This design was run with a modified .lib file in place of the original IHP SG13G2 PDK's. Gate delays, capacitances and power were changed (see the excerpt below), so these are not the results of the original IHP SG13G2. The PDK's .lef, .gds and wire RC files are unchanged.

File: src/rtl/seed_pkg.sv
// Shared types and defaults for the SEED round sequencing controller.
package seed_pkg;

  typedef enum logic [2:0] {
    S_IDLE,
    S_KEY,
    S_LOAD,
    S_ROUND,
    S_DONE
  } state_t;

  localparam int unsigned DEF_NUM_ROUNDS    = 16;
  localparam int unsigned DEF_CYC_PER_ROUND = 2;
  localparam int unsigned IDX_W             = 4;
  localparam int unsigned RND_W             = 5;
  localparam int unsigned PH_W              = 2;

endpackage

File: src/rtl/seed_round_ctrl_phase.sv
// Intra-round phase counter: counts 0..CYC_PER_ROUND-1 while enabled.
module seed_phase_cnt
  import seed_pkg::*;
#(
  parameter int unsigned CYC_PER_ROUND = DEF_CYC_PER_ROUND
) (
  input  logic            clk,
  input  logic            reset_n,
  input  logic            en,
  input  logic            clr,
  output logic [PH_W-1:0] phase,
  output logic            wrap
);

  localparam logic [PH_W-1:0] PH_LAST = PH_W'(CYC_PER_ROUND - 1);

  assign wrap = (phase == PH_LAST);

  always_ff @(posedge clk or negedge reset_n) begin
    if (!reset_n) begin
      phase <= '0;
    end else if (clr) begin
      phase <= '0;
    end else if (en) begin
      phase <= wrap ? '0 : phase + PH_W'(1);
    end
  end

endmodule

File: src/rtl/seed_round_ctrl.sv
// Sequences key schedule start, block load and per-round enables for a SEED core.
module seed_round_ctrl
  import seed_pkg::*;
#(
  parameter int unsigned NUM_ROUNDS    = DEF_NUM_ROUNDS,
  parameter int unsigned CYC_PER_ROUND = DEF_CYC_PER_ROUND
) (
  input  logic             clk,
  input  logic             reset_n,
  input  logic             in_valid,
  output logic             in_ready,
  input  logic             decrypt,
  input  logic             key_done,
  output logic             ks_start,
  output logic             load_blk,
  output logic             rnd_en,
  output logic [IDX_W-1:0] round,
  output logic [IDX_W-1:0] sk_idx,
  output logic             last_rnd,
  output logic             out_valid,
  input  logic             out_ready,
  output logic             busy
);

  localparam logic [RND_W-1:0] LAST_RND = RND_W'(NUM_ROUNDS - 1);
  localparam logic [IDX_W-1:0] LAST_IDX = IDX_W'(NUM_ROUNDS - 1);
  localparam logic [PH_W-1:0]  PH_LAST  = PH_W'(CYC_PER_ROUND - 1);
  localparam logic             ONE_CYC  = (CYC_PER_ROUND == 1);

  state_t           state_q;
  logic [RND_W-1:0] round_q;
  logic             mode_q;
  logic [PH_W-1:0]  phase;
  logic             wrap;

  seed_phase_cnt #(.CYC_PER_ROUND(CYC_PER_ROUND)) u_phase (
    .clk     (clk),
    .reset_n (reset_n),
    .en      (state_q == S_ROUND),
    .clr     (state_q == S_LOAD),
    .phase   (phase),
    .wrap    (wrap)
  );

  assign in_ready = (state_q == S_IDLE);
  assign busy     = (state_q != S_IDLE);
  assign round    = round_q[IDX_W-1:0];
  assign last_rnd = (state_q == S_ROUND) && (round_q == LAST_RND);
  assign sk_idx   = mode_q ? (LAST_IDX - round) : round;

  // rnd_en is registered, so it is set one cycle ahead from the phase the counter will reach next.
  always_ff @(posedge clk or negedge reset_n) begin
    if (!reset_n) begin
      state_q   <= S_IDLE;
      round_q   <= '0;
      mode_q    <= 1'b0;
      ks_start  <= 1'b0;
      load_blk  <= 1'b0;
      rnd_en    <= 1'b0;
      out_valid <= 1'b0;
    end else begin
      ks_start <= 1'b0;
      load_blk <= 1'b0;
      rnd_en   <= 1'b0;
      case (state_q)
        S_IDLE: begin
          if (in_valid) begin
            mode_q   <= decrypt;
            ks_start <= 1'b1;
            state_q  <= S_KEY;
          end
        end
        S_KEY: begin
          if (key_done) begin
            load_blk <= 1'b1;
            state_q  <= S_LOAD;
          end
        end
        S_LOAD: begin
          round_q <= '0;
          rnd_en  <= ONE_CYC;
          state_q <= S_ROUND;
        end
        S_ROUND: begin
          if (wrap) begin
            if (round_q == LAST_RND) begin
              out_valid <= 1'b1;
              state_q   <= S_DONE;
            end else begin
              round_q <= round_q + RND_W'(1);
              rnd_en  <= ONE_CYC;
            end
          end else begin
            rnd_en <= (phase + PH_W'(1) == PH_LAST);
          end
        end
        S_DONE: begin
          if (out_ready) begin
            out_valid <= 1'b0;
            state_q   <= S_IDLE;
          end
        end
        default: state_q <= S_IDLE;
      endcase
    end
  end

endmodule

File: config.mk
export PLATFORM = ihp-sg13g2
export DESIGN_NAME = seed_round_ctrl
export DESIGN_NICKNAME = d
export VERILOG_FILES = /design/src/rtl/seed_pkg.sv /design/src/rtl/seed_round_ctrl_phase.sv /design/src/rtl/seed_round_ctrl.sv
export SDC_FILE = /design/constraint.sdc
export NUM_CORES = 1
export LEC_CHECK = 0
export BUFFER_PORTS_ARGS = -buffer_cell sg13g2_buf_2
export CORE_AREA = 20 20 83 86
export CTS_CLUSTER_SIZE = 8
export DETAILED_ROUTE_END_ITERATION = 12
export DIE_AREA = 0 0 103 106
export GPL_TIMING_DRIVEN = 0
export HOLD_SLACK_MARGIN = 0.12
export LIB_FILES = /design/modified/sg13g2_stdcell_typ_1p20V_25C.lib
export PLACE_DENSITY_LB_ADDON = 0.2
export SLEW_MARGIN = 5
export SYNTH_ARGS = -nofsm -noshare
export SYNTH_HDL_FRONTEND = slang
export SYNTH_SLANG_ARGS = --single-unit
File: constraint.sdc
create_clock -name clk -period 2.2 [get_ports clk]
set_input_delay 0.44 -clock clk [delete_from_list [all_inputs] [get_ports clk]]
set_output_delay 0.44 -clock clk [all_outputs]
set_load 0.05 [all_outputs]
File: ihp-sg13g2_excerpts/config.mk
# Some lines of ihp-sg13g2/config.mk
# The design's config.mk overrides what is set with ?=.
export DONT_USE_CELLS += \
sg13g2_lgcp_1 \
sg13g2_sighold \
sg13g2_slgcp_1 \
sg13g2_dfrbp_2
export IO_PLACER_V ?= Metal2
export IO_PLACER_H ?= Metal3
export MIN_ROUTING_LAYER    ?= Metal2
export MAX_ROUTING_LAYER    ?= Metal5
File: ihp-sg13g2_excerpts/tech.lef
# Some lines of ihp-sg13g2/lef/sg13g2_tech.lef
LAYER Metal1
  TYPE ROUTING ;
  DIRECTION HORIZONTAL ;
  PITCH 0.42 ;
  WIDTH 0.16 ;
END Metal1
LAYER Metal2
  TYPE ROUTING ;
  DIRECTION VERTICAL ;
  PITCH 0.48 ;
  WIDTH 0.20 ;
END Metal2
LAYER Metal3
  TYPE ROUTING ;
  DIRECTION HORIZONTAL ;
  PITCH 0.42 ;
  WIDTH 0.20 ;
END Metal3
LAYER Metal4
  TYPE ROUTING ;
  DIRECTION VERTICAL ;
  PITCH 0.48 ;
  WIDTH 0.20 ;
END Metal4
LAYER Metal5
  TYPE ROUTING ;
  DIRECTION HORIZONTAL ;
  PITCH 0.42 ;
  WIDTH 0.20 ;
END Metal5
# Some lines of ihp-sg13g2/lef/sg13g2_stdcell.lef
SITE CoreSite
  CLASS CORE ;
  SIZE 0.48 BY 3.78 ;
END CoreSite
File: ihp-sg13g2_excerpts/setRC.tcl
# Some lines of ihp-sg13g2/setRC.tcl
# kohm/um and pF/um, for estimates until the routed wires are extracted.
set_layer_rc -layer Metal2 -resistance 2.53519E-03 -capacitance 1.69121E-04
set_layer_rc -layer Metal3 -resistance 1.54329E-03 -capacitance 1.82832E-04
set_layer_rc -layer Metal4 -resistance 6.31424E-04 -capacitance 1.66454E-04
set_layer_rc -layer Metal5 -resistance 6.84051E-04 -capacitance 8.57431E-05
set_wire_rc -signal -resistance 2.07259E-03 -capacitance 1.73072E-04
set_wire_rc -clock -resistance 2.48603E-03 -capacitance 1.44812E-04
File: ihp-sg13g2_excerpts/modified/cells.lib
/* Modified .lib (not the original IHP SG13G2 values) */
/* An excerpt, not the whole library; the values are the modified ones that the flow read. Cells:
   for some kinds of gate, the type with the most instances after synthesis of run 1. Some cells of
   the worst setup path after layout of run 1 are included. Some of that path's arcs have their
   delay table, with only the index points near the path's slews and loads. Further tables are
   examples, with their first few index points only. Other cells, attributes and tables are omitted.
   */
/* /design/modified/sg13g2_stdcell_typ_1p20V_25C.lib (modified) */
library (sg13g2_stdcell_typ_1p20V_25C) {
  delay_model : table_lookup;
  capacitive_load_unit (1,pf);
  leakage_power_unit : "1pW";
  time_unit : "1ns";
  voltage_unit : "1V";
  input_threshold_pct_fall : 50;
  input_threshold_pct_rise : 50;
  nom_voltage : 1.2;
  output_threshold_pct_fall : 50;
  output_threshold_pct_rise : 50;
  slew_lower_threshold_pct_fall : 20;
  slew_lower_threshold_pct_rise : 20;
  slew_upper_threshold_pct_fall : 80;
  slew_upper_threshold_pct_rise : 80;
  power_lut_template (POWER_7x7ds1) {
    variable_1 : input_transition_time;
    variable_2 : total_output_net_capacitance;
  }
  lu_table_template (TIMING_DELAY_7x7ds1) {
    variable_1 : input_net_transition;
    variable_2 : total_output_net_capacitance;
  }
  power_lut_template (passive_POWER_7x1ds1) {
    variable_1 : input_transition_time;
  }
  cell (sg13g2_a21oi_1) {
    area : 9.072;
    cell_leakage_power : 74.41;
    pin (Y) {
      direction : "output";
      function : "!((A1*A2)+B1)";
      max_capacitance : 0.3;
      timing () {
        related_pin : "A1";
        timing_sense : negative_unate;
        timing_type : combinational;
        cell_rise (TIMING_DELAY_7x7ds1) {
          index_1 ("0.0186, 0.0966");
          index_2 ("0.001, 0.0234, 0.039");
          values ( \
            "0.0431574, 0.164407, 0.247237", \
            "0.066836, 0.194269, 0.277489" \
          );
        }
      }
    }
    pin (A1) {
      direction : "input";
      capacitance : 0.00418935;
      rise_capacitance : 0.00415043;
      fall_capacitance : 0.00422827;
    }
    pin (A2) {
      direction : "input";
      capacitance : 0.00423879;
      rise_capacitance : 0.00430319;
      fall_capacitance : 0.00417439;
    }
    pin (B1) {
      direction : "input";
      capacitance : 0.00400082;
      rise_capacitance : 0.00409883;
      fall_capacitance : 0.00390283;
    }
  }
  cell (sg13g2_and3_1) {
    area : 12.7008;
    cell_leakage_power : 71.8644;
    pin (X) {
      direction : "output";
      function : "(A*B*C)";
      max_capacitance : 0.3;
      timing () {
        related_pin : "A";
        timing_sense : positive_unate;
        timing_type : combinational;
        cell_rise (TIMING_DELAY_7x7ds1) {
          index_1 ("0.0186, 0.0966, 0.174");
          index_2 ("0.001, 0.0234, 0.039");
          values ( \
            "0.0728193, 0.134061, 0.169672", \
            "0.098577, 0.160233, 0.196076", \
            "0.117328, 0.180227, 0.216088" \
          );
        }
      }
    }
    pin (A) {
      direction : "input";
      capacitance : 0.00258643;
      rise_capacitance : 0.00257917;
      fall_capacitance : 0.00259369;
    }
    pin (B) {
      direction : "input";
      capacitance : 0.0025647;
      rise_capacitance : 0.00260766;
      fall_capacitance : 0.00252174;
    }
    pin (C) {
      direction : "input";
      capacitance : 0.00257293;
      rise_capacitance : 0.00262814;
      fall_capacitance : 0.00251772;
    }
  }
  cell (sg13g2_buf_1) {
    area : 7.2576;
    cell_leakage_power : 79.4282;
    pin (X) {
      direction : "output";
      function : "A";
      max_capacitance : 0.3;
      timing () {
        related_pin : "A";
        timing_sense : positive_unate;
        timing_type : combinational;
        cell_rise (TIMING_DELAY_7x7ds1) {
          index_1 ("0.0186, 0.0966, 0.174");
          index_2 ("0.039, 0.0648");
          values ( \
            "0.185902, 0.270058", \
            "0.225664, 0.309687", \
            "0.250781, 0.334946" \
          );
        }
      }
    }
    pin (A) {
      direction : "input";
      capacitance : 0.00294241;
      rise_capacitance : 0.00298055;
      fall_capacitance : 0.00290427;
    }
  }
  cell (sg13g2_buf_2) {
    area : 9.072;
    pin (X) {
      direction : "output";
      function : "A";
      max_capacitance : 0.6;
      timing () {
        related_pin : "A";
        timing_sense : positive_unate;
        timing_type : combinational;
        cell_rise (TIMING_DELAY_7x7ds1) {
          index_1 ("0.0966, 0.174");
          index_2 ("0.0468, 0.078");
          values ( \
            "0.192726, 0.243875", \
            "0.222802, 0.274029" \
          );
        }
      }
    }
    pin (A) {
      direction : "input";
      capacitance : 0.00340504;
      rise_capacitance : 0.0034619;
      fall_capacitance : 0.00334818;
    }
  }
  cell (sg13g2_dfrbpq_1) {
    area : 48.9888;
    cell_leakage_power : 505.411;
    pin (Q) {
      direction : "output";
      function : "IQ";
      max_capacitance : 0.3;
      timing () {
        related_pin : "CLK";
        timing_sense : non_unate;
        timing_type : rising_edge;
        cell_rise (TIMING_DELAY_7x7ds1) {
          index_1 ("0.0186, 0.0966");
          index_2 ("0.001, 0.0234");
          values ( \
            "0.207895, 0.294669", \
            "0.257864, 0.345404" \
          );
        }
      }
    }
    pin (CLK) {
      direction : "input";
      capacitance : 0.00265889;
      rise_capacitance : 0.00285058;
      fall_capacitance : 0.00243526;
      internal_power () {
        rise_power (passive_POWER_7x1ds1) {
          index_1 ("0.0186, 0.0966, 0.174");
          values ( \
            "0.0113782, 0.0109803, 0.0110075" \
          );
        }
      }
    }
    pin (D) {
      direction : "input";
      capacitance : 0.00136284;
      rise_capacitance : 0.00135315;
      fall_capacitance : 0.00137253;
    }
    pin (RESET_B) {
      direction : "input";
      capacitance : 0.00488319;
      rise_capacitance : 0.00489273;
      fall_capacitance : 0.00487524;
    }
    ff (IQ,IQN) {
      clear : "RESET_B'";
      clocked_on : "CLK";
      next_state : "D";
    }
  }
  cell (sg13g2_inv_1) {
    area : 5.4432;
    cell_leakage_power : 33.3917;
    pin (Y) {
      direction : "output";
      function : "!(A)";
      max_capacitance : 0.3;
      timing () {
        related_pin : "A";
        timing_sense : negative_unate;
        timing_type : combinational;
        cell_rise (TIMING_DELAY_7x7ds1) {
          index_1 ("0.0186, 0.0966, 0.174");
          index_2 ("0.001, 0.0234, 0.039");
          values ( \
            "0.0302301, 0.124798, 0.188361", \
            "0.0585551, 0.187247, 0.253343", \
            "0.0727052, 0.236714, 0.310518" \
          );
        }
      }
    }
    pin (A) {
      direction : "input";
      capacitance : 0.0028101;
      rise_capacitance : 0.00286082;
      fall_capacitance : 0.0027594;
    }
  }
  cell (sg13g2_mux2_1) {
    area : 18.144;
    cell_leakage_power : 145.34;
    pin (X) {
      direction : "output";
      function : "(!S*A0)+(S*A1)";
      max_capacitance : 0.3;
      timing () {
        related_pin : "A0";
        timing_sense : positive_unate;
        timing_type : combinational;
        cell_rise (TIMING_DELAY_7x7ds1) {
          index_1 ("0.0186, 0.0966");
          index_2 ("0.001, 0.0234");
          values ( \
            "0.093315, 0.176728", \
            "0.135262, 0.219067" \
          );
        }
      }
    }
    pin (A0) {
      direction : "input";
      capacitance : 0.00347569;
      rise_capacitance : 0.00352876;
      fall_capacitance : 0.0034226;
    }
    pin (A1) {
      direction : "input";
      capacitance : 0.00360576;
      rise_capacitance : 0.00365862;
      fall_capacitance : 0.0035529;
    }
    pin (S) {
      direction : "input";
      capacitance : 0.00631289;
      rise_capacitance : 0.00637074;
      fall_capacitance : 0.00625504;
    }
  }
  cell (sg13g2_nand2b_1) {
    area : 9.072;
    cell_leakage_power : 117.042;
    pin (Y) {
      direction : "output";
      function : "!(!A_N*B)";
      max_capacitance : 0.3;
    }
    pin (A_N) {
      direction : "input";
      capacitance : 0.00213007;
      rise_capacitance : 0.00215849;
      fall_capacitance : 0.00210165;
    }
    pin (B) {
      direction : "input";
      capacitance : 0.0028741;
      rise_capacitance : 0.00298652;
      fall_capacitance : 0.00276169;
    }
  }
  cell (sg13g2_nand4_1) {
    area : 10.8864;
    pin (Y) {
      direction : "output";
      function : "!(A*B*C*D)";
      max_capacitance : 0.3;
      timing () {
        related_pin : "A";
        timing_sense : negative_unate;
        timing_type : combinational;
        cell_fall (TIMING_DELAY_7x7ds1) {
          index_1 ("0.174, 0.3294");
          index_2 ("0.001, 0.0234, 0.039");
          values ( \
            "0.115941, 0.345129, 0.486191", \
            "0.145994, 0.413619, 0.561699" \
          );
        }
      }
    }
    pin (A) {
      direction : "input";
      capacitance : 0.00272748;
      rise_capacitance : 0.00275735;
      fall_capacitance : 0.0026976;
    }
    pin (B) {
      direction : "input";
      capacitance : 0.00285982;
      rise_capacitance : 0.00295163;
      fall_capacitance : 0.00276801;
    }
    pin (C) {
      direction : "input";
      capacitance : 0.00287762;
      rise_capacitance : 0.0029815;
      fall_capacitance : 0.00277373;
    }
    pin (D) {
      direction : "input";
      capacitance : 0.00284937;
      rise_capacitance : 0.00296521;
      fall_capacitance : 0.00273355;
    }
  }
  cell (sg13g2_nor2_1) {
    area : 7.2576;
    cell_leakage_power : 41.4618;
    pin (Y) {
      direction : "output";
      function : "!(A+B)";
      max_capacitance : 0.3;
      timing () {
        related_pin : "B";
        timing_sense : negative_unate;
        timing_type : combinational;
        cell_rise (TIMING_DELAY_7x7ds1) {
          index_1 ("0.3294, 0.6408, 1.263");
          index_2 ("0.001, 0.0234, 0.039");
          values ( \
            "0.0989164, 0.333199, 0.447259", \
            "0.124569, 0.432405, 0.57338", \
            "0.158162, 0.568626, 0.750596" \
          );
        }
      }
      internal_power () {
        related_pin : "B";
        rise_power (POWER_7x7ds1) {
          index_1 ("0.0186, 0.0966, 0.174");
          index_2 ("0.001, 0.0234, 0.039");
          values ( \
            "0.00156733, 0.00186049, 0.00186224", \
            "0.0015088, 0.00168276, 0.00170768", \
            "0.00161692, 0.00166724, 0.0016806" \
          );
        }
      }
    }
    pin (A) {
      direction : "input";
      capacitance : 0.00337515;
      rise_capacitance : 0.00334352;
      fall_capacitance : 0.00340679;
    }
    pin (B) {
      direction : "input";
      capacitance : 0.00324016;
      rise_capacitance : 0.00332197;
      fall_capacitance : 0.00315833;
    }
  }
  cell (sg13g2_o21ai_1) {
    area : 9.072;
    cell_leakage_power : 77.2504;
    pin (Y) {
      direction : "output";
      function : "!((A1+A2)*B1)";
      max_capacitance : 0.3;
      timing () {
        related_pin : "A1";
        timing_sense : negative_unate;
        timing_type : combinational;
        cell_rise (TIMING_DELAY_7x7ds1) {
          index_1 ("0.0186, 0.0966, 0.174");
          index_2 ("0.001, 0.0234, 0.039");
          values ( \
            "0.0641678, 0.214682, 0.317745", \
            "0.0915344, 0.245791, 0.349125", \
            "0.109329, 0.272414, 0.376127" \
          );
        }
      }
    }
    pin (A1) {
      direction : "input";
      capacitance : 0.00394471;
      rise_capacitance : 0.00405309;
      fall_capacitance : 0.00383634;
    }
    pin (A2) {
      direction : "input";
      capacitance : 0.0039085;
      rise_capacitance : 0.00412722;
      fall_capacitance : 0.00368978;
    }
    pin (B1) {
      direction : "input";
      capacitance : 0.00375527;
      rise_capacitance : 0.00386056;
      fall_capacitance : 0.00364998;
    }
  }
  cell (sg13g2_or3_1) {
    area : 12.7008;
    cell_leakage_power : 58.523;
    pin (X) {
      direction : "output";
      function : "(A+B+C)";
      max_capacitance : 0.3;
      timing () {
        related_pin : "A";
        timing_sense : positive_unate;
        timing_type : combinational;
        cell_rise (TIMING_DELAY_7x7ds1) {
          index_1 ("0.0186, 0.0966, 0.174");
          index_2 ("0.001, 0.0234");
          values ( \
            "0.0509996, 0.104436", \
            "0.0832992, 0.137047", \
            "0.105259, 0.159869" \
          );
        }
      }
    }
    pin (A) {
      direction : "input";
      capacitance : 0.00360598;
      rise_capacitance : 0.00362069;
      fall_capacitance : 0.00359129;
    }
    pin (B) {
      direction : "input";
      capacitance : 0.00351341;
      rise_capacitance : 0.00356449;
      fall_capacitance : 0.00346232;
    }
    pin (C) {
      direction : "input";
      capacitance : 0.00334028;
      rise_capacitance : 0.00347415;
      fall_capacitance : 0.00320642;
    }
  }
  cell (sg13g2_xor2_1) {
    area : 14.5152;
    cell_leakage_power : 181.121;
    pin (X) {
      direction : "output";
      function : "(A^B)";
      max_capacitance : 0.3;
      timing () {
        related_pin : "A";
        timing_sense : non_unate;
        timing_type : combinational;
        cell_rise (TIMING_DELAY_7x7ds1) {
          index_1 ("0.0186, 0.0966, 0.174");
          index_2 ("0.001, 0.0234");
          values ( \
            "0.0692969, 0.224987", \
            "0.103061, 0.264045", \
            "0.123723, 0.296923" \
          );
        }
      }
      internal_power () {
        related_pin : "B";
        rise_power (POWER_7x7ds1) {
          index_1 ("0.0186, 0.0966");
          index_2 ("0.001, 0.0234, 0.039");
          values ( \
            "0.00534352, 0.00502866, 0.00486588", \
            "0.00481949, 0.00477774, 0.00467257" \
          );
        }
      }
    }
    pin (A) {
      direction : "input";
      capacitance : 0.00689432;
      rise_capacitance : 0.00697638;
      fall_capacitance : 0.00681226;
    }
    pin (B) {
      direction : "input";
      capacitance : 0.00616273;
      rise_capacitance : 0.00626012;
      fall_capacitance : 0.00606534;
    }
  }
}
The following results are with the modified .lib, not the original.
==> Cells and area after synthesis of run 1, for the excerpt's cell types <==
{ "synth_cell_usage": {"columns": ["cell", "count", "area_um2"], "rows": [
  ["dfrbpq_1", 15, 734.8],
  ["nor2_1", 13, 94.3],
  ["a21oi_1", 5, 45.4],
  ["o21ai_1", 5, 45.4],
  ["inv_1", 5, 27.2],
  ["xor2_1", 4, 58.1],
  ["nand2b_1", 4, 36.3],
  ["buf_1", 4, 29.0],
  ["and3_1", 2, 25.4],
  ["nand4_1", 2, 21.8],
  ["mux2_1", 1, 18.1],
  ["or3_1", 1, 12.7],
  ["buf_2", 1, 9.1],
  ["other types (11)", 19, 185.1],
  ["all cells", 81, 1342.7]
]} }

==> Cell delays on the worst setup path of the routed design of run 1 <==
With extracted wires. A load is pins plus wire; the timer also models wire resistance, so a delay can differ from the table's value at that load.
{ "layout_path_start": {"path_kind": "flip-flop to output port", "launch_clk_at_ns": 0.2255} }
{ "layout_path_arcs": {"columns": ["cell", "arc", "edges", "wire_delay_in_ns", "input_transition_ns", "load_pF", "cell_delay_ns", "out_arrival_ns"], "rows": [
  ["dfrbpq_1", "CLK to Q", "rise to rise", 0.0000, 0.0545, 0.0117, 0.2726, 0.4982],
  ["buf_1", "A to X", "rise to rise", 0.0000, 0.0754, 0.0418, 0.2236, 0.7218],
  ["nand4_1", "A to Y", "rise to fall", 0.0008, 0.2052, 0.0252, 0.3752, 1.0978],
  ["nor2_1", "B to Y", "fall to rise", 0.0003, 0.3538, 0.0049, 0.1428, 1.2410],
  ["buf_2", "A to X", "rise to rise", 0.0000, 0.1214, 0.0539, 0.2136, 1.4546]
]} }
{ "layout_path_end": {"t_arrival_ns": 1.4554, "required_ns": 1.7600, "slack_ns": 0.3046} }

The following results are with the modified .lib, not the original.
==> impl_metrics.csv, run 1 <==
group,metric,value,unit
sta,clock.fmax,528,MHz
synthesis,yosys.cell_types.count,24,
final_layout,area_growth,19.5,%
sta,drv_slew,0,
placed_design,hpwl,1950,um
route,via_per_inst,5.77,
clock_network,clockBufferDepth,2,
floorplanning,n_tap_cell,0,
sta,hold_viol,0,
clock_network,clk_pin_slew,50,ps
worst_setup_path,crit_arrival,1460,ps
synthesis,syn_inst,81,
synthesis,yosys_warnings,1,
synthesis,ys.flop_type,"dfrbpq_1",
placed_design,io_buffers,20,
clock_network,cts_tree,"built",
final_layout,nNetsFinal,118,
power,ir_drop,5.83,mV
floorplanning,rows,16,
synthesis,syn_area_per_cell,16.6,um^2
global_routing,grt_pass1_vias,647,
final_layout,fillers,240,
clock_network,cts.repair.resized,0,
sta,max_slew.worst_pin.slew,354,ps
clock_network,cts-buffers-inserted,5,
final_layout,postLayoutCoreUtil,42.5,%
global_routing,grt.overflow.total,0,
sta,clock_skew,4.85,ps
route,ant_nets,0,
route,route.vias.total,641,
route,drt_iter0_markers,27,
floorplanning,io_pins,21,
floorplanning,core-area,3770,um^2
worst_hold_path,hold_class,"register to register",
global_routing,grt_max_degree,9,
sta,fin_crit_sh,86.2,%
worst_setup_path,worstSetupPathType,"register to output pin",
sta,slew_headroom,85.9,%
worst_setup_path,cp-start-kind,"register",
clock_network,clk_latency,230,ps
worst_setup_path,end_kind,"output pin",
floorplanning,die_x,103,um
route,wl_metal4,34,um
sta,setup_tns,0,ps
global_routing,grt_antenna_before_repair,0,
sta,rsz0062_at_grt,"false",
route,metal3_length,1140,um
route,wl,2530,um
clock_network,clock_sinks,15,
global_routing,grt.total_usage,3.60,%
worst_setup_path,crit_fanout,8,
sta,min_period,1900,ps
synthesis,ys_seq_area_share,54.7,%
synthesis,ys_ff_latch,15,
status,status,"finished clean",
global_routing,grt_first_pass_wirelength,4040,um
floorplanning,die-area,10900,um^2
sta,finalSetupViolCount,0,
synthesis,syn_area,1340,um^2
final_layout,multi_input_area,535,um^2
route,drc,0,
flow_run,max_cap_viol_count,0,
worst_setup_path,critPathRequiredTime,1760,ps
floorplanning,start_util,35.6,%
synthesis,synth_nets,87,
clock_network,ctsHoldBuffers,0,
route,wl_per_cell,22.7,um
final_layout,drive_above_1_share,25.2,%
power,power.density,744,nW/um^2
sta,drv_fanout,0,
clock_network,cts_setup_buffers,0,
route,drt_first_pass_iters,4,
clock_network,htree_levels,2,
final_layout,antennaDiodeCount,0,
final_layout,seqCellArea,735,um^2
clock_network,root_buffer,"buf_2",
power,p_leak,78.9,nW
placed_design,routabilityCongestion,0.480,
floorplanning,dieHeight,106,um
route,wl_metal2,1350,um
state kept, by name, summed over array words and instances, names as in the netlist:
name and count:
mode_q 1, u_phase.phase 2, rnd_en 1, state_q 3
load_blk 1, ks_start 1, round_q 5, out_valid 1
synth_stat cells, drive strengths merged, types with 2 or more instances:
cell type  instances  area (um^2)
a21oi              5         45.4
nand2b             4         36.3
xor2               4         58.1
buf                5         38.1
nor2              13         94.3
inv                6         34.5
nor3               7         70.8
nand2              4         29.0
o21ai              5         45.4
and3               2         25.4
nand4              2         21.8
dfrbpq            15          735
metrics by stage:
step                      std cells  instance area (um^2)  hold slack [ps]  power [mW]  setup WS (ps)
final                           111                  1600              370        1.19            305
after CTS                       111                  1600              374        1.21            287
after global placement          101                  1520              350        1.09            587
after detailed placement        105                  1550              351        1.10            565
after floorplan                  81                  1340              330       0.937            146
after global routing            111                  1600              378        1.26            165
layer usage:
| metal | global-route usage [%] | vias to the layer above | share of wire (%) |
|---|---|---|---|
| Metal1 | - | 339 | - |
| Metal2 | 9.47 | 294 | 54 |
| Metal3 | 5.53 | 8 | 45 |
| Metal4 | 0 | 0 | 1.3 |
| Metal5 | 0 | - | 0 |
logic make-up (layout without fill, tap and decap cells):
family / after synthesis / in the layout / share of synthesized area, %
AOI/OAI and AO/OA: 11 / 11 / 7.84
xor gates and xnor gates: 4 / 4 / 4.32
buffers and inverters: 11 / 41 / 5.41
DFF: 15 / 15 / 54.7
muxes: 1 / 1 / 1.35
and+or+nand+nor: 39 / 39 / 26.4
critical path, cell delays in order (launching register included):
cell and delay (ps):
dfrbpq_1 270, buf_1 220, nand4_1 380, nor2_1 140, buf_2 210
path summary, 6_finish.rpt:
| check | startpoint | endpoint | slack (ps) | cells past startpoint |
|---|---|---|---|---|
| max reg2reg | state_q[2] | round_q[1] | 880 | 6 |
| min reg2reg | u_phase.phase[1] | rnd_en | 370 | 1 |
| max | state_q[0] | last_rnd | 300 | 4 |
| max in group asynchronous | reset_n | state_q[1] | 1420 | 2 |
| min in group asynchronous | reset_n | round_q[2] | 720 | 2 |
| min | u_phase.phase[1] | rnd_en | 370 | 1 |
power breakdown:
part | internal [mW] | switching [mW]
clock network | 0.0432 | 0.0624
registers | 0.497 | 0.0649
logic | 0.145 | 0.381
layout by cell type (no fill, tap or decap), types with 5 or more instances in the layout:
master | Yosys | routed
dfrbpq_1 | 15 | 15
nor3_1 | 6 | 6
buf_2 | 1 | 26
o21ai_1 | 5 | 5
buf_1 | 4 | 8
nor2_1 | 13 | 13
inv_1 | 5 | 6
a21oi_1 | 5 | 5
layout make-up:
class / instances / share of cell area (%)
Sequential cell: 15 / 45.8
Multi-Input combinational cell: 55 / 33.4
Timing Repair Buffer: 24 / 13.1
Clock buffer: 5 / 2.83
Buffer: 5 / 2.38
Inverter: 6 / 2.15
Clock inverter: 1 / 0.339
(Power assumes the default switching activity.)
==> inputs of run 2 (changes only) <==
--- a/config.mk
+++ b/config.mk
@@ -14,6 +14,7 @@
 export HOLD_SLACK_MARGIN = 0.12
 export LIB_FILES = /design/modified/sg13g2_stdcell_typ_1p20V_25C.lib
 export PLACE_DENSITY_LB_ADDON = 0.2
+export RECOVER_POWER = 25
 export SLEW_MARGIN = 5
 export SYNTH_ARGS = -nofsm -noshare
 export SYNTH_HDL_FRONTEND = slang
The following results are with the modified .lib, not the original.
==> impl_metrics.csv, run 2 (same netlist as run 1, synthesis figures left out) <==
group,metric,value,unit
clock_network,cts_tree,"built",
worst_setup_path,end_kind,"output pin",
route,drt_iter0_markers,27,
worst_hold_path,hold_class,"register to register",
final_layout,final_cells,111,
route,metal3_length,1140,um
power,total_power,1.19,mW
worst_setup_path,crit_fanout,8,
placed_design,hpwl,1950,um
route,drc,0,
sta,drv_slew,0,
power,ir_drop,5.83,mV
route,ant_nets,0,
worst_setup_path,critPathRequiredTime,1760,ps
clock_network,clk_latency,230,ps
placed_design,dp.cells,105,
clock_network,cts_setup_buffers,0,
clock_network,cts-buffers-inserted,5,
route,wl,2520,um
worst_setup_path,worstSetupPathType,"register to output pin",
route,wl_metal2,1350,um
placed_design,routabilityCongestion,0.480,
floorplanning,core-area,3770,um^2
status,status,"finished clean",
route,drt_first_pass_iters,4,
clock_network,root_buffer,"buf_2",
sta,finalSetupViolCount,0,
sta,rsz0062_at_grt,"false",
clock_network,clockBufferDepth,2,
worst_setup_path,crit_arrival,1460,ps
sta,clock.fmax,528,MHz
global_routing,grt_max_degree,9,
floorplanning,n_tap_cell,0,
clock_network,clock_sinks,15,
flow_run,max_cap_viol_count,0,
sta,drv_fanout,0,
final_layout,final_common_cell,"buf_2",
global_routing,grt.overflow.total,0,
floorplanning,die_x,103,um
route,wl_per_cell,22.7,um
final_layout,final_cell_mix,"buf_2 (25), dfrbpq_1 (15), nor2_1 (13), buf_1 (9)",
floorplanning,rows,16,
power,power.density,745,nW/um^2
global_routing,grt_first_pass_wirelength,4040,um
sta,min_period,1900,ps
final_layout,reg_top3,"round_q: 5 flops, state_q: 3 flops, u_phase.phase: 2 flops",
sta,setup_tns,0,ps
global_routing,grt_antenna_before_repair,0,
global_routing,grt.total_usage,3.60,%
power,p_leak,78.9,nW
route,route.vias.total,642,
route,wl_metal4,34,um
floorplanning,io_pins,21,
sta,fin_crit_sh,86.2,%
final_layout,antennaDiodeCount,0,
floorplanning,die-area,10900,um^2
clock_network,clk_pin_slew,50,ps
final_layout,regMostFlops,"round_q",
final_layout,drive_above_1_share,24.3,%
sta,hold_viol,0,
floorplanning,dieHeight,106,um
sta,slew_headroom,85.9,%
clock_network,cts.repair.resized,0,
final_layout,largest_reg_flops,5,
sta,clock_skew,4.85,ps
sta,max_slew.worst_pin.slew,354,ps
route,via_per_inst,5.78,
clock_network,htree_levels,2,
final_layout,area_growth,19.3,%
worst_setup_path,cp-start-kind,"register",
final_layout,nNetsFinal,118,
placed_design,io_buffers,20,
floorplanning,start_util,35.6,%
global_routing,grt_pass1_vias,647,
clock_network,ctsHoldBuffers,0,
-- run 2: cell count changes in the layout (fill, tap and decap cells not counted) --
cell	before	now
buf_1	8	9
buf_2	26	25
-- run 2: final timing paths --
kind	from	end	slack, ps	cells past startpoint
max	state_q[0]	last_rnd	300	4
min	u_phase.phase[1]	rnd_en	370	1
max reg2reg	state_q[2]	round_q[1]	880	6
min reg2reg	u_phase.phase[1]	rnd_en	370	1
max in group asynchronous	reset_n	state_q[1]	1400	2
min in group asynchronous	reset_n	round_q[2]	730	2
-- run 2: where the power goes --
group          switching, mW  internal [mW]
sequential            0.0649          0.497
combinational          0.381          0.144
clock                 0.0624         0.0432
total                  0.509          0.684
-- run 2: area by class of cell --
type	count	area (um^2)
Buffer	5	38.1
Clock inverter	1	5.44
Timing Repair Buffer	24	209
Inverter	6	34.5
Fill cell	240	2170
Multi-Input combinational cell	55	535
Sequential cell	15	735
Clock buffer	5	45.4
-- run 2: through the flow --
stage | area, um^2 | hold slack [ps] | utilization (%) | setup slack (ps)
floorplan | 1340 | 330 | - | 146
global placement | 1520 | 350 | 40.4 | 587
detailed placement | 1550 | 351 | 41.2 | 565
CTS | 1600 | 374 | 42.5 | 287
global route | 1600 | 378 | 42.5 | 165
finish | 1600 | 370 | 42.5 | 305
-- run 2: per-layer routing --
metal / vias up / global-route usage [%] / share of wire [%]
Metal4: 0 / 0 / 1.3
Metal5: - / 0 / 0
Metal3: 8 / 5.53 / 45
Metal1: 339 / - / -
Metal2: 295 / 9.47 / 54
-- run 2: worst max-delay path: stages, from the launching register on --
cell	delay, ps
dfrbpq_1	270
buf_1	220
nand4_1	380
nor2_1	140
buf_2	210
==> inputs of run 3 (changes only) <==
--- a/config.mk
+++ b/config.mk
@@ -15,6 +15,7 @@
 export LIB_FILES = /design/modified/sg13g2_stdcell_typ_1p20V_25C.lib
 export PLACE_DENSITY_LB_ADDON = 0.2
 export RECOVER_POWER = 25
+export REMOVE_ABC_BUFFERS = 1
 export SLEW_MARGIN = 5
 export SYNTH_ARGS = -nofsm -noshare
 export SYNTH_HDL_FRONTEND = slang
The following results are with the modified .lib, not the original.
==> impl_metrics.csv, run 3 (same netlist as run 1, synthesis figures left out) <==
group,metric,value,unit
sta,drv_fanout,0,
placed_design,hpwl,1960,um
clock_network,htree_levels,2,
worst_setup_path,critPathRequiredTime,1760,ps
final_layout,fillers,242,
worst_setup_path,cp-start-kind,"register",
power,pwr-share-comb,42.9,%
sta,finalSetupViolCount,0,
final_layout,final_cell_mix,"buf_2 (25), dfrbpq_1 (15), nor2_1 (13), nor3_1 (6), inv_1 (6)",
placed_design,routabilityCongestion,0.497,
route,wl,2490,um
clock_network,clk_pin_slew,50,ps
final_layout,regMostFlops,"round_q",
sta,clock.fmax,515,MHz
sta,setup_tns,0,ps
route,metal3_length,1070,um
route,wl_metal2,1350,um
final_layout,antennaDiodeCount,0,
floorplanning,die-area,10900,um^2
route,wl_per_cell,23.5,um
worst_hold_path,hold_class,"register to register",
worst_setup_path,cp_cell_sequence,"buf_1 > nand4_1 > nor2_1 > buf_2",
power,p_int,0.672,mW
final_layout,area_growth,16.6,%
clock_network,cts_tree,"built",
power,clkPwrFrac,8.9,%
final_layout,final_cells,106,
route,drt_iter0_markers,26,
power,sequentialPowerShare,48.2,%
placed_design,io_buffers,20,
floorplanning,io_pins,21,
sta,fin_crit_sh,88.3,%
sta,slew_headroom,85.1,%
clock_network,root_buffer,"buf_2",
floorplanning,dieHeight,106,um
clock_network,clk_latency,230,ps
global_routing,grt.overflow.total,0,
sta,min_period,1940,ps
clock_network,cts.repair.resized,0,
clock_network,cts-buffers-inserted,5,
placed_design,dp.cells,100,
global_routing,grt.total_usage,3.66,%
sta,hold_viol,0,
power,power_switching,0.499,mW
flow_run,max_cap_viol_count,0,
power,power.density,747,nW/um^2
clock_network,ctsHoldBuffers,0,
route,route.vias.total,629,
route,via_per_inst,5.93,
global_routing,grt_max_degree,9,
final_layout,drive_above_1_share,25.5,%
power,switching_share,42.6,%
clock_network,clock_sinks,15,
final_layout,reg_top3,"round_q: 5 flops, state_q: 3 flops, u_phase.phase: 2 flops",
route,drt_first_pass_iters,4,
worst_setup_path,slowest_delay,380,ps
power,p_leak,79.9,nW
worst_setup_path,reg2reg_slack,860,ps
sta,max_slew.worst_pin.slew,372,ps
clock_network,cts_setup_buffers,0,
floorplanning,n_tap_cell,0,
route,ant_nets,0,
floorplanning,start_util,35.6,%
route,wl_metal4,73,um
worst_setup_path,crit_fanout,8,
global_routing,grt_pass1_vias,638,
floorplanning,die_x,103,um
worst_setup_path,timing.critical_path.slowest_stage_cell,"nand4_1",
status,status,"finished clean",
final_layout,final_common_cell,"buf_2",
sta,clock_skew,9.11,ps
worst_setup_path,worstSetupPathType,"register to output pin",
floorplanning,rows,16,
route,drc,0,
global_routing,grt_first_pass_wirelength,4110,um
power,total_power,1.17,mW
sta,drv_slew,0,
floorplanning,core-area,3770,um^2
global_routing,grt_antenna_before_repair,0,
worst_setup_path,crit_arrival,1500,ps
sta,rsz0062_at_grt,"false",
clock_network,clockBufferDepth,2,
worst_setup_path,end_kind,"output pin",
final_layout,largest_reg_flops,5,
power,ir_drop,3.16,mV
final_layout,nNetsFinal,113,
## run 3: metrics by stage
stage / utilization (%) / worst slack, ps / hold WS [ps] / cell area [um^2]
floorplan: - / 146 / 330 / 1300
global placement: 39.4 / 587 / 340 / 1490
detailed placement: 40.1 / 533 / 359 / 1520
CTS: 41.5 / 251 / 384 / 1570
global route: 41.5 / 105 / 385 / 1570
finish: 41.5 / 258 / 375 / 1570
## run 3: area by class of cell
type | instances | area (um^2) | area share, %
repair buffers | 24 | 210 | 13.4
flip-flops and latches | 15 | 735 | 46.9
clock inverters | 1 | 5.44 | 0.348
inverters | 6 | 34.5 | 2.20
clock buffers | 5 | 45.4 | 2.90
multi-input cells | 55 | 535 | 34.2
## run 3: power by group through the flow
| stage | logic (mW) | clock network, mW | registers, mW |
|---|---|---|---|
| after floorplan | 0.275 | 0 | 0.645 |
| final | 0.502 | 0.104 | 0.564 |
| after detailed placement | 0.507 | 0 | 0.571 |
| after global placement | 0.489 | 0 | 0.578 |
| after CTS | 0.510 | 0.109 | 0.565 |
| after global routing | 0.544 | 0.123 | 0.575 |
## run 3: per-layer routing
metal	share of wire [%]	track usage (%)	vias to the layer above
Metal1	-	-	333
Metal3	43	5.33	11
Metal2	54	10.0	285
Metal4	2.9	0	0
Metal5	0	0	-
## run 3: path summary, 6_finish.rpt
kind	start	to	cells after the start
worst max-delay path	state_q[0]	last_rnd	4
worst min-delay path	u_phase.phase[1]	rnd_en	1
worst max register to register	state_q[0]	state_q[0]	4
worst min register to register	u_phase.phase[1]	rnd_en	1
max in group asynchronous	reset_n	round_q[0]	3
min in group asynchronous	reset_n	round_q[4]	2
## run 3: critical path, delay by kind of cell (launching register included)
kind / cells / cell delay [ps]
and+or+nand+nor: 2 / 540
buffers and inverters: 2 / 440
DFF: 1 / 290
